**src/rtl/door_cmd_arbiter_if.sv**
```systemverilog
// Request/sensor inputs and key/grant outputs between the door command arbiter and its environment.
// Latency: none (wires only).
// Backpressure: none; requests are level-held by the requesters, and busy shows when they are ignored.
// Signals: wall_*/rem_* requests, auto_en, obstruct, sense_* door sensors -> arbiter;
//          key_up/key_down pulses, grant source code, busy <- arbiter.
interface door_cmd_arbiter_if;
    logic       wall_up;
    logic       wall_down;
    logic       rem_up;
    logic       rem_down;
    logic       auto_en;
    logic       obstruct;
    logic       sense_up;
    logic       sense_down;
    logic       key_up;
    logic       key_down;
    logic [2:0] grant;
    logic       busy;

    // Requester / door side
    modport master (
        output wall_up, wall_down, rem_up, rem_down, auto_en, obstruct, sense_up, sense_down,
        input  key_up, key_down, grant, busy
    );

    // Arbiter side
    modport slave (
        input  wall_up, wall_down, rem_up, rem_down, auto_en, obstruct, sense_up, sense_down,
        output key_up, key_down, grant, busy
    );
endinterface

```
**src/rtl/door_cmd_arbiter.sv**
```systemverilog
// Arbitrates wall/remote/auto-close/obstruction commands into fixed-length key pulses with a lockout.
// Latency: a request served in IDLE at edge N drives its key from cycle N+1; all outputs are registered.
// Backpressure: busy is high in DRIVE and LOCKOUT; requests other than obstruction are dropped there.
// Ports: clk2m, rst_n (sync, active-low), bus (slave side of door_cmd_arbiter_if).
module door_cmd_arbiter #(
    parameter int PULSE_LEN      = 4,
    parameter int LOCKOUT_CYC    = 2000,
    parameter int AUTO_CLOSE_CYC = 120000000,
    parameter int CNT_W          = 27
) (
    input  logic                clk2m,
    input  logic                rst_n,
    door_cmd_arbiter_if.slave   bus
);

    localparam logic [1:0] ST_IDLE    = 2'd0;
    localparam logic [1:0] ST_DRIVE   = 2'd1;
    localparam logic [1:0] ST_LOCKOUT = 2'd2;

    localparam logic [2:0] G_NONE = 3'b000;
    localparam logic [2:0] G_WALL = 3'b001;
    localparam logic [2:0] G_REM  = 3'b010;
    localparam logic [2:0] G_AUTO = 3'b011;
    localparam logic [2:0] G_OBS  = 3'b100;

    localparam logic [3:0]       PULSE_LAST = 4'(PULSE_LEN - 1);
    localparam logic [CNT_W-1:0] LOCK_LAST  = CNT_W'(LOCKOUT_CYC - 1);
    localparam logic [CNT_W-1:0] AC_LAST    = CNT_W'(AUTO_CLOSE_CYC - 1);
    localparam logic [CNT_W-1:0] AC_PRE     = CNT_W'(AUTO_CLOSE_CYC - 2);

    logic [1:0]       r_state;
    logic [3:0]       r_pulse_cnt;
    logic [CNT_W-1:0] r_lock_cnt;
    logic [CNT_W-1:0] r_ac_cnt;
    logic             r_ac_pend;
    logic             r_key_up;
    logic             r_key_down;
    logic [2:0]       r_grant;
    logic             r_busy;

    logic       w_obs_vld;
    logic       w_wall_vld;
    logic       w_rem_vld;
    logic       w_auto_vld;
    logic       w_sel_vld;
    logic       w_sel_up;
    logic [2:0] w_sel_grant;
    logic       w_preempt;
    logic       w_ac_cond;
    logic       w_ac_run;

    // A source asserting up is treated as an up request even if down is also held;
    // if that up is dropped by sense_up the source is simply skipped.
    assign w_obs_vld  = bus.obstruct && !bus.sense_up && !bus.sense_down;
    assign w_wall_vld = bus.wall_up ? !bus.sense_up
                                    : (bus.wall_down && !bus.sense_down && !bus.obstruct);
    assign w_rem_vld  = bus.rem_up  ? !bus.sense_up
                                    : (bus.rem_down && !bus.sense_down && !bus.obstruct);
    assign w_auto_vld = r_ac_pend && !bus.obstruct && !bus.sense_down;

    always_comb begin
        w_sel_vld   = 1'b0;
        w_sel_up    = 1'b0;
        w_sel_grant = G_NONE;
        if (w_obs_vld) begin
            w_sel_vld   = 1'b1;
            w_sel_up    = 1'b1;
            w_sel_grant = G_OBS;
        end else if (w_wall_vld) begin
            w_sel_vld   = 1'b1;
            w_sel_up    = bus.wall_up;
            w_sel_grant = G_WALL;
        end else if (w_rem_vld) begin
            w_sel_vld   = 1'b1;
            w_sel_up    = bus.rem_up;
            w_sel_grant = G_REM;
        end else if (w_auto_vld) begin
            w_sel_vld   = 1'b1;
            w_sel_up    = 1'b0;
            w_sel_grant = G_AUTO;
        end
    end

    // Obstruction cuts a closing pulse or the lockout short; an opening pulse runs on.
    assign w_preempt = bus.obstruct &&
                       (((r_state == ST_DRIVE) && r_key_down) || (r_state == ST_LOCKOUT));

    // The pending flag follows only the door/enable/obstruct condition, while the
    // counter additionally restarts whenever the arbiter leaves IDLE.
    assign w_ac_cond = bus.sense_up && bus.auto_en && !bus.obstruct;
    assign w_ac_run  = w_ac_cond && (r_state == ST_IDLE);

    always_ff @(posedge clk2m) begin
        if (!rst_n) begin
            r_state     <= ST_IDLE;
            r_pulse_cnt <= '0;
            r_lock_cnt  <= '0;
            r_ac_cnt    <= '0;
            r_ac_pend   <= 1'b0;
            r_key_up    <= 1'b0;
            r_key_down  <= 1'b0;
            r_grant     <= G_NONE;
            r_busy      <= 1'b0;
        end else begin
            if (!w_ac_run) begin
                r_ac_cnt <= '0;
            end else if (r_ac_cnt != AC_LAST) begin
                r_ac_cnt <= r_ac_cnt + 1'b1;
            end
            // Flag rises on the same edge the count lands on its terminal value.
            if (!w_ac_cond) begin
                r_ac_pend <= 1'b0;
            end else if (w_ac_run && (r_ac_cnt == AC_PRE)) begin
                r_ac_pend <= 1'b1;
            end

            case (r_state)
                ST_IDLE: begin
                    if (w_sel_vld) begin
                        r_state     <= ST_DRIVE;
                        r_key_up    <= w_sel_up;
                        r_key_down  <= !w_sel_up;
                        r_grant     <= w_sel_grant;
                        r_busy      <= 1'b1;
                        r_pulse_cnt <= '0;
                        if (w_sel_grant == G_AUTO) begin
                            r_ac_pend <= 1'b0;
                        end
                    end
                end
                ST_DRIVE, ST_LOCKOUT: begin
                    if (w_preempt) begin
                        r_state     <= ST_DRIVE;
                        r_key_up    <= 1'b1;
                        r_key_down  <= 1'b0;
                        r_grant     <= G_OBS;
                        r_busy      <= 1'b1;
                        r_pulse_cnt <= '0;
                    end else if (r_state == ST_DRIVE) begin
                        if (r_pulse_cnt == PULSE_LAST) begin
                            r_state    <= ST_LOCKOUT;
                            r_key_up   <= 1'b0;
                            r_key_down <= 1'b0;
                            r_grant    <= G_NONE;
                            r_lock_cnt <= '0;
                        end else begin
                            r_pulse_cnt <= r_pulse_cnt + 4'd1;
                        end
                    end else begin
                        if (r_lock_cnt == LOCK_LAST) begin
                            r_state <= ST_IDLE;
                            r_busy  <= 1'b0;
                        end else begin
                            r_lock_cnt <= r_lock_cnt + 1'b1;
                        end
                    end
                end
                default: begin
                    r_state    <= ST_IDLE;
                    r_key_up   <= 1'b0;
                    r_key_down <= 1'b0;
                    r_grant    <= G_NONE;
                    r_busy     <= 1'b0;
                end
            endcase
        end
    end

    assign bus.key_up   = r_key_up;
    assign bus.key_down = r_key_down;
    assign bus.grant    = r_grant;
    assign bus.busy     = r_busy;

endmodule

```
**src/flat_wrapper.sv**
```systemverilog
// flat-port wrapper written by rule: the top's interface ports become plain ports
module door_cmd_arbiter_flat 
#(
    parameter int PULSE_LEN      = 4,
    parameter int LOCKOUT_CYC    = 2000,
    parameter int AUTO_CLOSE_CYC = 120000000,
    parameter int CNT_W          = 27
)
  (clk2m, rst_n, bus_wall_up, bus_wall_down, bus_rem_up, bus_rem_down, bus_auto_en, bus_obstruct, bus_sense_up, bus_sense_down, bus_key_up, bus_key_down, bus_grant, bus_busy);
  door_cmd_arbiter_if bus_i ();
  input  logic clk2m;
  input  logic rst_n;
  input wire logic [$bits(bus_i.wall_up)-1:0] bus_wall_up;
  input wire logic [$bits(bus_i.wall_down)-1:0] bus_wall_down;
  input wire logic [$bits(bus_i.rem_up)-1:0] bus_rem_up;
  input wire logic [$bits(bus_i.rem_down)-1:0] bus_rem_down;
  input wire logic [$bits(bus_i.auto_en)-1:0] bus_auto_en;
  input wire logic [$bits(bus_i.obstruct)-1:0] bus_obstruct;
  input wire logic [$bits(bus_i.sense_up)-1:0] bus_sense_up;
  input wire logic [$bits(bus_i.sense_down)-1:0] bus_sense_down;
  output wire logic [$bits(bus_i.key_up)-1:0] bus_key_up;
  output wire logic [$bits(bus_i.key_down)-1:0] bus_key_down;
  output wire logic [$bits(bus_i.grant)-1:0] bus_grant;
  output wire logic [$bits(bus_i.busy)-1:0] bus_busy;
  assign bus_i.wall_up = bus_wall_up;
  assign bus_i.wall_down = bus_wall_down;
  assign bus_i.rem_up = bus_rem_up;
  assign bus_i.rem_down = bus_rem_down;
  assign bus_i.auto_en = bus_auto_en;
  assign bus_i.obstruct = bus_obstruct;
  assign bus_i.sense_up = bus_sense_up;
  assign bus_i.sense_down = bus_sense_down;
  assign bus_key_up = bus_i.key_up;
  assign bus_key_down = bus_i.key_down;
  assign bus_grant = bus_i.grant;
  assign bus_busy = bus_i.busy;
  door_cmd_arbiter #(.PULSE_LEN(PULSE_LEN), .LOCKOUT_CYC(LOCKOUT_CYC), .AUTO_CLOSE_CYC(AUTO_CLOSE_CYC), .CNT_W(CNT_W)) u_core (.clk2m(clk2m), .rst_n(rst_n), .bus(bus_i));
endmodule
```
**config.mk**
```make
export PLATFORM = ihp-sg13g2
export DESIGN_NAME = door_cmd_arbiter_flat
export DESIGN_NICKNAME = d
export VERILOG_FILES = /design/src/rtl/door_cmd_arbiter_if.sv /design/src/rtl/door_cmd_arbiter.sv /design/src/flat_wrapper.sv
export SDC_FILE = /design/constraint.sdc
export NUM_CORES = 1
export LEC_CHECK = 0
export BUFFER_PORTS_ARGS = -buffer_cell sg13g2_buf_2
export CAP_MARGIN = 20
export CORE_MARGIN = 20
export CORE_UTILIZATION = 45
export CTS_BUF_LIST = sg13g2_buf_2 sg13g2_buf_4 sg13g2_buf_8
export DETAILED_ROUTE_END_ITERATION = 12
export HOLD_SLACK_MARGIN = 0.15
export RECOVER_POWER = 25
export REMOVE_ABC_BUFFERS = 1
export SKIP_CTS_REPAIR_TIMING = 1
export SYNTH_ARGS = -nofsm -noshare
export SYNTH_HDL_FRONTEND = slang
export SYNTH_SLANG_ARGS = --single-unit
```
**constraint.sdc**
```tcl
create_clock -name clk2m -period 3.3 [get_ports clk2m]
set_input_delay 0.66 -clock clk2m [delete_from_list [all_inputs] [get_ports clk2m]]
set_output_delay 0.66 -clock clk2m [all_outputs]
set_load 0.02 [all_outputs]
```
==> impl_metrics.env, run 1 <==
export IMPL_slew_headroom_pct=78.61
export IMPL_synth_avg_cell_area_um2=15.41
export IMPL_fin_hold_ws_ps=292.8
export IMPL_required_ps=3490
export IMPL_io_buffers=15
export IMPL_p_clk_share_pct=34.4
export IMPL_timing_rr_start="u_core.r_ac_cnt[2]$_SDFFE_PN0P_"
export IMPL_final_setup_skew_ps=2.580
export IMPL_status="complete, but fails checks"
export IMPL_worst_slew_pin_slew_ps=536.4
export IMPL_cp_arrival_ps=2050
export IMPL_dr_wl_metal4_um=130
export IMPL_ys_seq_area_share_pct=45.69
export IMPL_rows=32
export IMPL_cts_htree_levels=4
export IMPL_final_instance_count_excl_fill=565
export IMPL_hp_class="flop to flop"
export IMPL_viasPerCell=5.784
export IMPL_final_util_pct=52.87
export IMPL_failed_checks="max-fanout violations"
export IMPL_setup_viol=0
export IMPL_cp_end_kind="flop"
export IMPL_drc=0
export IMPL_place_hpwl_um=8161
export IMPL_seqPwrFrac_pct=62.2
export IMPL_crit_type="flop to flop"
export IMPL_p_comb_share_pct=3.4
export IMPL_drt_iter0_drc=128
export IMPL_clk_pin_slew_ps=30
export IMPL_antenna_left=0
export IMPL_metal2_length_um=6271
export IMPL_area_growth_pct=11.97
export IMPL_grt_pass1_wl_um=18950
export IMPL_die_area_mm2=0.02767
export IMPL_diodes=0
export IMPL_slew_viol_final=0
export IMPL_grt_pass1_vias=3355
export IMPL_drive_above_1_share_pct=5.133
export IMPL_die_y_um=166.3
export IMPL_clockBufferDepth=2
export IMPL_nNetsFinal=564
export IMPL_cts_buffers=17
export IMPL_worst_slack_ps=1442
export IMPL_drt_pass1_iter_count=4
export IMPL_drv_cap=0
export IMPL_core_area_mm2=0.01521
export IMPL_p_sw_mw=0.2862
export IMPL_antenna_found_initial=0
export IMPL_track_usage_pct=5.684
export IMPL_detail_route_wl_per_cell_um=19.40
export IMPL_clock_sinks=67
export IMPL_netlist_area_mm2=0.007183
export IMPL_period_minus_slack_ps=1858
export IMPL_period_share_pct=56.30
export IMPL_dp_cells=535
export IMPL_clock_latency_ps=330
export IMPL_dr_wl_metal3_um=4560
export IMPL_leakage_nw=475.7
export IMPL_final_setup_tns_ps=0
export IMPL_io_pins=16
export IMPL_ys_ff_latch=67
export IMPL_wirelength_um=10960
export IMPL_grt_max_degree=17
export IMPL_startpoint_type="flop"
export IMPL_peakVddDrop_mv=2.954
export IMPL_p_sw_share_pct=15.98
export IMPL_globalplace_congestion=0.4555
export IMPL_ys_types=31
export IMPL_rsz0062_at_grt="false"
export IMPL_start_util_pct=47.22
export IMPL_powerDensity_mw_per_mm2=222.7
export IMPL_tritoncts="built"
export IMPL_gr_total_overflow=0
export IMPL_nFillCells=870
export IMPL_max_freq_mhz=538.2
export IMPL_final_hold_viol_count=0
export IMPL_seq_area_mm2=0.003282
export IMPL_cp_max_fo=8
export IMPL_drv_fanout=1
export IMPL_internal_power_mw=1.504
export IMPL_layout_common_cells="67 x dfrbpq_1, 67 x tiehi, 42 x a21oi_1, 39 x o21ai_1, 39 x inv_1"
export IMPL_crit_start="u_core.r_ac_cnt[2]$_SDFFE_PN0P_"
export IMPL_dp_slack_ps=1338
export IMPL_ys_warn_count=1
export IMPL_nWellTaps=0
export IMPL_syn_inst=466
export IMPL_hp_start="u_core.bus.grant[1]$_SDFFE_PN0P_"
export IMPL_clockRootBuffer="buf_4"
export IMPL_die_w_um=166.3
export IMPL_vias=3268
export IMPL_multiInputGateArea_mm2=0.003380
==> logic make-up (layout without fill, tap and decap cells) <==
family / count (synthesis) / count (layout) / share of synthesized area [%]
other cells: 1 / 67 / 0.1010
xor+xnor: 18 / 18 / 3.637
simple gates: 226 / 226 / 30.82
mux: 3 / 3 / 0.7578
flops: 67 / 67 / 45.69
buf+inv: 61 / 94 / 7.148
compound gates: 90 / 90 / 11.85
==> Yosys cell counts <==
master | count | area share (%)
nand2b_1 | 6 | 0.76
or2_1 | 7 | 0.88
xnor2_1 | 13 | 2.6
and3_1 | 2 | 0.35
a221oi_1 | 2 | 0.40
and4_1 | 9 | 1.8
dfrbpq_1 | 67 | 46
a21o_1 | 4 | 0.71
nand3_1 | 34 | 4.3
o21ai_1 | 39 | 4.9
a21oi_2 | 1 | 0.20
nor4_2 | 3 | 0.91
tiehi | 1 | 0.10
or4_1 | 5 | 1.0
mux2_1 | 3 | 0.76
inv_1 | 26 | 2.0
a21oi_1 | 42 | 5.3
buf_1 | 18 | 1.8
nor4_1 | 13 | 2.0
nor3_1 | 15 | 1.9
buf_2 | 11 | 1.4
nor2b_1 | 4 | 0.51
nor2_1 | 37 | 3.7
xor2_1 | 5 | 1.0
buf_8 | 6 | 2.0
nand3b_1 | 5 | 0.88
or3_1 | 22 | 3.9
and2_1 | 9 | 1.1
a22oi_1 | 2 | 0.30
nand2_1 | 31 | 3.1
nand4_1 | 24 | 3.6
==> power by group through the flow <==
stage          registers, mW  clock network (mW)  logic (mW)
2_1_floorplan           1.13                   0      0.0363
3_3_place_gp            1.13                   0      0.0607
3_5_place_dp            1.13                   0      0.0607
4_1_cts                 1.11               0.632      0.0609
5_1_grt                 1.11               0.670      0.0692
6_report                1.11               0.616      0.0608
==> worst paths after layout <==
check / end / slack, ps / cells after the start
min: u_core.bus.grant[1]$_SDFFE_PN0P_ / 290 / 2
min reg2reg: u_core.bus.grant[1]$_SDFFE_PN0P_ / 290 / 2
max: u_core.r_ac_pend$_SDFF_PN0_ / 1440 / 6
max reg2reg: u_core.r_ac_pend$_SDFF_PN0_ / 1440 / 6
==> critical path, stage by stage (launching register included) <==
cell      delay, ps
dfrbpq_1        230
and4_1          260
nand4_1         250
nor4_1          520
buf_1           270
a21oi_1         100
nor4_1          100
==> sequential cells by signal (all words and copies together) (netlist names) <==
signal and count:
u_core.r_lock_cnt 27, u_core.r_ac_pend 1, u_core.bus.key_down 1, u_core.bus.busy 1, u_core.r_state 2, u_core.bus.grant 3, u_core.r_ac_cnt 27, u_core.r_pulse_cnt 4
u_core.bus.key_up 1
==> per-layer routing <==
layer	share of wire [%]	track usage, %	vias to the layer above
Metal3	42	8.800	46
Metal5	0	0	-
Metal4	1.2	0	0
Metal1	-	-	1816
Metal2	57	14.61	1406
==> final cells by class <==
cell class | instances | share of cell area, %
Multi-Input combinational cell | 337 | 42.03
Sequential cell | 67 | 40.81
Tie cell | 67 | 6.046
Clock buffer | 17 | 4.873
Timing Repair Buffer | 38 | 3.609
Inverter | 26 | 1.760
Clock inverter | 13 | 0.8798
==> per-stage QoR <==
step	area (um2)	total power, mW
5_1_grt	8043	1.854
6_report	8043	1.791
2_1_floorplan	7290	1.164
3_3_place_gp	7593	1.186
3_5_place_dp	7593	1.187
4_1_cts	8056	1.807
Power figures use the tool's default switching activity.
==> inputs of run 2 (changes only) <==
clock period = 1.8 ns   (was 3.3 ns; I/O delays follow)
==> impl_metrics.env, run 2 (synthesis gave the netlist of run 1 again) <==
export IMPL_final_setup_skew_ps=6.624
export IMPL_reg2reg_slack_ps=210
export IMPL_clock_sinks=67
export IMPL_final_instance_count_excl_fill=574
export IMPL_core_area_mm2=0.01521
export IMPL_timing_rr_start="u_core.r_ac_cnt[2]$_SDFFE_PN0P_"
export IMPL_tritoncts="built"
export IMPL_period_share_pct=88.53
export IMPL_drt_iter0_drc=187
export IMPL_drive_above_1_share_pct=5.923
export IMPL_startpoint_type="flop"
export IMPL_slew_headroom_pct=84.47
export IMPL_p_sw_mw=0.5261
export IMPL_drv_fanout=1
export IMPL_endpoint="u_core.r_ac_cnt[4]$_SDFFE_PN0P_"
export IMPL_vias=3393
export IMPL_reg2regPathDepth=7
export IMPL_clk_pin_slew_ps=30
export IMPL_cp_end_kind="flop"
export IMPL_rows=32
export IMPL_nFillCells=865
export IMPL_antenna_left=0
export IMPL_nWellTaps=0
export IMPL_place_area_mm2=0.007679
export IMPL_cts_htree_levels=4
export IMPL_gr_total_overflow=0
export IMPL_hp_class="primary input to flop"
export IMPL_internal_power_mw=2.759
export IMPL_detail_route_wl_per_cell_um=19.58
export IMPL_nNetsFinal=573
export IMPL_clock_latency_ps=340
export IMPL_p_sw_share_pct=16.01
export IMPL_r2r_end="u_core.r_ac_cnt[4]$_SDFFE_PN0P_"
export IMPL_max_freq_mhz=627.5
export IMPL_viasPerCell=5.911
export IMPL_crit_buf_inv=2
export IMPL_path_depth=7
export IMPL_busiest_layer="Metal2"
export IMPL_clockBufferDepth=2
export IMPL_crit_slowest_cell="and4_1"
export IMPL_cp_top_family="simple AND/OR/NAND/NOR gates"
export IMPL_path_cells="and4_1 -> nand4_1 -> nor4_2 -> buf_1 -> buf_1 -> or3_1 -> a21oi_1"
export IMPL_max_stage_delay_ps=250
export IMPL_grt_pass1_wl_um=19340
export IMPL_grt_max_degree=17
export IMPL_worst_slew_pin_slew_ps=389.4
export IMPL_drv_cap=0
export IMPL_layout_common_cells="67 x dfrbpq_1, 67 x tiehi, 42 x a21oi_1, 39 x o21ai_1, 39 x inv_1"
export IMPL_place_hpwl_um=8556
export IMPL_p_clk_share_pct=34.4
export IMPL_metal4_usage_pct=0.04854
export IMPL_grt_util_metal2_pct=15.29
export IMPL_track_usage_pct=5.832
export IMPL_powerDensity_mw_per_mm2=403.6
export IMPL_seqPwrFrac_pct=62.2
export IMPL_wirelength_um=11240
export IMPL_cp_common_cell="buf_1"
export IMPL_slew_viol_final=0
export IMPL_antenna_found_initial=0
export IMPL_failed_checks="max-fanout violations"
export IMPL_p_comb_share_pct=3.4
export IMPL_cts_buffers=17
export IMPL_drt_pass1_iter_count=4
export IMPL_final_hold_viol_count=0
export IMPL_fin_hold_ws_ps=207.5
export IMPL_leakage_nw=472.4
export IMPL_area_growth_pct=13.34
export IMPL_start_util_pct=47.22
export IMPL_period_minus_slack_ps=1594
export IMPL_die_w_um=166.3
export IMPL_cp_max_fo=8
export IMPL_peakVddDrop_mv=6.690
export IMPL_io_buffers=15
export IMPL_status="complete, but fails checks"
export IMPL_crit_type="flop to flop"
export IMPL_required_ps=2010
export IMPL_rsz0062_at_grt="false"
export IMPL_setup_viol=0
export IMPL_die_y_um=166.3
export IMPL_largestRegisters="u_core.r_ac_cnt: 27 flops, u_core.r_lock_cnt: 27 flops, u_core.r_pulse_cnt: 4 flops"
export IMPL_die_area_mm2=0.02767
export IMPL_cp_arrival_ps=1800
export IMPL_grt_pass1_vias=3454
export IMPL_globalplace_congestion=0.4555
export IMPL_metal3_usage_pct=8.763
export IMPL_clockRootBuffer="buf_4"
export IMPL_io_pins=16
export IMPL_dp_cells=544
export IMPL_drc=0
export IMPL_diodes=0
export IMPL_fin_area_mm2=0.008141
export IMPL_crit_start="u_core.r_ac_cnt[2]$_SDFFE_PN0P_"
==> run 2: cell count changes in the layout (fill, tap and decap cells not counted), sizes merged <==
cell,before,now
buf,55,64
==> run 2: cell type report <==
class / count / area, um2 / area share, %
Multi-Input combinational cell: 337 / 3391 / 41.65
Sequential cell: 67 / 3282 / 40.32
Clock inverter: 13 / 70.76 / 0.8692
Timing Repair Buffer: 47 / 377.4 / 4.636
Inverter: 26 / 141.5 / 1.738
Clock buffer: 17 / 391.9 / 4.814
Tie cell: 67 / 486.3 / 5.973
==> run 2: worst min path at each step <==
| stage | end | cells past startpoint | start | slack, ps |
|---|---|---|---|---|
| after floorplan | u_core.r_ac_pend$_SDFF_PN0_ | 2 | u_core.r_ac_pend$_SDFF_PN0_ | 280 |
| after global placement | u_core.bus.grant[1]$_SDFFE_PN0P_ | 2 | u_core.bus.grant[1]$_SDFFE_PN0P_ | 280 |
| after detailed placement | u_core.bus.grant[1]$_SDFFE_PN0P_ | 2 | u_core.bus.grant[1]$_SDFFE_PN0P_ | 290 |
| after CTS | u_core.r_ac_pend$_SDFF_PN0_ | 3 | bus_auto_en | 190 |
| after global routing | u_core.r_ac_pend$_SDFF_PN0_ | 3 | bus_auto_en | 190 |
| final | u_core.r_ac_pend$_SDFF_PN0_ | 3 | bus_auto_en | 210 |
==> run 2: worst reg2reg max path, delay by kind of cell (launching register included) <==
family / cells / stage delay (ps)
simple gates: 4 / 810
buf+inv: 2 / 350
flops: 1 / 230
compound gates: 1 / 70
==> run 2: per-layer routing <==
metal	up-vias	wire length (um)	share of wire [%]
Metal2	1505	6542	58
Metal5	-	0	0
Metal1	1840	-	-
Metal4	0	187	1.7
Metal3	48	4508	40
==> run 2: through the flow <==
step / util, % / setup WS (ps) / total power [mW] / setup TNS (ps)
2_1_floorplan: - / -340.8 / 2.134 / -3552
3_3_place_gp: 50.48 / 177.6 / 2.176 / 0
3_5_place_dp: 50.48 / 159.5 / 2.177 / 0
4_1_cts: 53.52 / 143.5 / 3.317 / 0
5_1_grt: 53.52 / 39.74 / 3.402 / 0
6_report: 53.52 / 206.5 / 3.285 / 0
==> run 2: power by group through the flow <==
stage	Clock [mW]	Sequential, mW	Combinational, mW
floorplan	0	2.07	0.0666
global placement	0	2.06	0.113
detailed placement	0	2.06	0.113
CTS	1.16	2.04	0.113
global route	1.23	2.04	0.130
finish	1.13	2.04	0.113
==> inputs of run 3 (changes only) <==
RECOVER_POWER = 50   (was 25)
==> impl_metrics.env, run 3 (synthesis gave the netlist of run 1 again) <==
export IMPL_startpoint_type="flop"
export IMPL_cp_max_fo=7
export IMPL_globalplace_congestion=0.4555
export IMPL_crit_type="flop to flop"
export IMPL_io_buffers=15
export IMPL_area_growth_pct=12.73
export IMPL_clk_pin_slew_ps=30
export IMPL_hp_class="primary input to flop"
export IMPL_nFillCells=872
export IMPL_holdPathStages=3
export IMPL_drv_cap=0
export IMPL_place_hpwl_um=8556
export IMPL_cp_end_kind="flop"
export IMPL_largestRegisters="u_core.r_ac_cnt: 27 flops, u_core.r_lock_cnt: 27 flops, u_core.r_pulse_cnt: 4 flops"
export IMPL_cp_arrival_ps=1860
export IMPL_die_w_um=166.3
export IMPL_rsz0062_at_grt="false"
export IMPL_metal4_usage_pct=0.04854
export IMPL_antenna_found_initial=0
export IMPL_vias=3382
export IMPL_hp_start="bus_auto_en"
export IMPL_core_area_mm2=0.01521
export IMPL_slew_viol_final=0
export IMPL_grt_util_metal2_pct=15.29
export IMPL_peakVddDrop_mv=6.690
export IMPL_dp_cells=544
export IMPL_cts_htree_levels=4
export IMPL_die_y_um=166.3
export IMPL_nNetsFinal=573
export IMPL_clockBufferDepth=2
export IMPL_reg2reg_slack_ps=150
export IMPL_worst_slew_pin_slew_ps=429.4
export IMPL_finalPower_mw=3.288
export IMPL_required_ps=2010
export IMPL_seq_area_mm2=0.003282
export IMPL_period_minus_slack_ps=1646
export IMPL_hold_path_end="u_core.r_ac_pend$_SDFF_PN0_"
export IMPL_layout_common_cells="67 x dfrbpq_1, 67 x tiehi, 43 x a21oi_1, 39 x o21ai_1, 39 x inv_1"
export IMPL_setup_viol=0
export IMPL_start_util_pct=47.22
export IMPL_leakage_nw=473.5
export IMPL_tritoncts="built"
export IMPL_drv_fanout=1
export IMPL_clock_sinks=67
export IMPL_diodes=0
export IMPL_drc=0
export IMPL_drt_iter0_drc=165
export IMPL_nWellTaps=0
export IMPL_grt_max_degree=17
export IMPL_grt_pass1_wl_um=19340
export IMPL_reg2regPathDepth=6
export IMPL_fin_hold_ws_ps=207.1
export IMPL_metal3_usage_pct=8.763
export IMPL_drt_pass1_iter_count=4
export IMPL_r2r_end="u_core.r_lock_cnt[23]$_SDFFE_PN0P_"
export IMPL_powerDensity_mw_per_mm2=406.0
export IMPL_drive_above_1_share_pct=5.226
export IMPL_status="complete, but fails checks"
export IMPL_die_area_mm2=0.02767
export IMPL_grt_pass1_vias=3454
export IMPL_antenna_left=0
export IMPL_detail_route_wl_per_cell_um=19.57
export IMPL_timing_rr_start="u_core.r_lock_cnt[6]$_SDFFE_PN0P_"
export IMPL_final_util_pct=53.23
export IMPL_clock_latency_ps=340
export IMPL_busiest_layer="Metal2"
export IMPL_final_setup_skew_ps=7.115
export IMPL_track_usage_pct=5.832
export IMPL_viasPerCell=5.892
export IMPL_failed_checks="max-fanout violations"
export IMPL_clockRootBuffer="buf_4"
export IMPL_slew_headroom_pct=82.88
export IMPL_multiInputGateArea_mm2=0.003364
export IMPL_cts_buffers=17
export IMPL_max_freq_mhz=607.5
export IMPL_wirelength_um=11230
export IMPL_rows=32
export IMPL_gr_total_overflow=0
export IMPL_period_share_pct=91.46
export IMPL_io_pins=16
export IMPL_final_instance_count_excl_fill=574
export IMPL_final_hold_viol_count=0
[run 3: cell types whose count changed in the layout (fill, tap and decap cells not counted)]
cell     delta
nor4_1      +2
nor4_2      -2
a21oi_1     +1
a21oi_2     -1
buf_1       +1
buf_8       -1
[run 3: worst max-delay path, cell delays in order (launching register included)]
cell and delay [ps]:
dfrbpq_1 240, nand4_1 230, nor4_1 430, buf_2 210, nand3_1 160, or4_1 200, nand4_1 50
[run 3: worst max-delay path by stage]
stage / start / endpoint / depth (start not counted)
after global placement: u_core.r_ac_cnt[2]$_SDFFE_PN0P_ / u_core.r_ac_cnt[3]$_SDFFE_PN0P_ / 7
after global routing: u_core.r_lock_cnt[7]$_SDFFE_PN0P_ / u_core.r_lock_cnt[23]$_SDFFE_PN0P_ / 6
after detailed placement: u_core.r_ac_cnt[2]$_SDFFE_PN0P_ / u_core.r_ac_cnt[4]$_SDFFE_PN0P_ / 7
after floorplan: u_core.r_ac_cnt[2]$_SDFFE_PN0P_ / u_core.r_ac_cnt[3]$_SDFFE_PN0P_ / 5
after CTS: u_core.r_ac_cnt[2]$_SDFFE_PN0P_ / u_core.r_ac_cnt[4]$_SDFFE_PN0P_ / 7
final: u_core.r_lock_cnt[6]$_SDFFE_PN0P_ / u_core.r_lock_cnt[23]$_SDFFE_PN0P_ / 6
[run 3: final cells by class]
cell class,instances,share of cell area (%)
repair buffers,47,4.459
clock inverters,13,0.8739
multi-input cells,337,41.54
flip-flops and latches,67,40.53
tie cells,67,6.005
clock buffers,17,4.840
inverters,26,1.748
[run 3: metal layers]
layer   part of all wire [%]  wire (um)  up-vias
Metal1                     -          -     1841
Metal2                    58       6559     1506
Metal3                    40       4524       35
Metal4                   1.3        149        0
Metal5                     0          0        -
[run 3: report_power, final]
| group | switching, mW | internal [mW] | total [mW] |
|---|---|---|---|
| Combinational | 0.0785 | 0.0344 | 0.113 |
| Clock | 0.440 | 0.691 | 1.13 |
| Sequential | 0.00960 | 2.03 | 2.04 |
| Total | 0.528 | 2.76 | 3.29 |
[run 3: through the flow]
stage          cell area, um2  TNS [ps]  setup slack, ps
6_report                 8098         0            153.8
5_1_grt                  8098         0            26.11
4_1_cts                  8141         0            143.5
3_5_place_dp             7679         0            159.5
3_3_place_gp             7679         0            177.6
2_1_floorplan            7290     -3552           -340.8
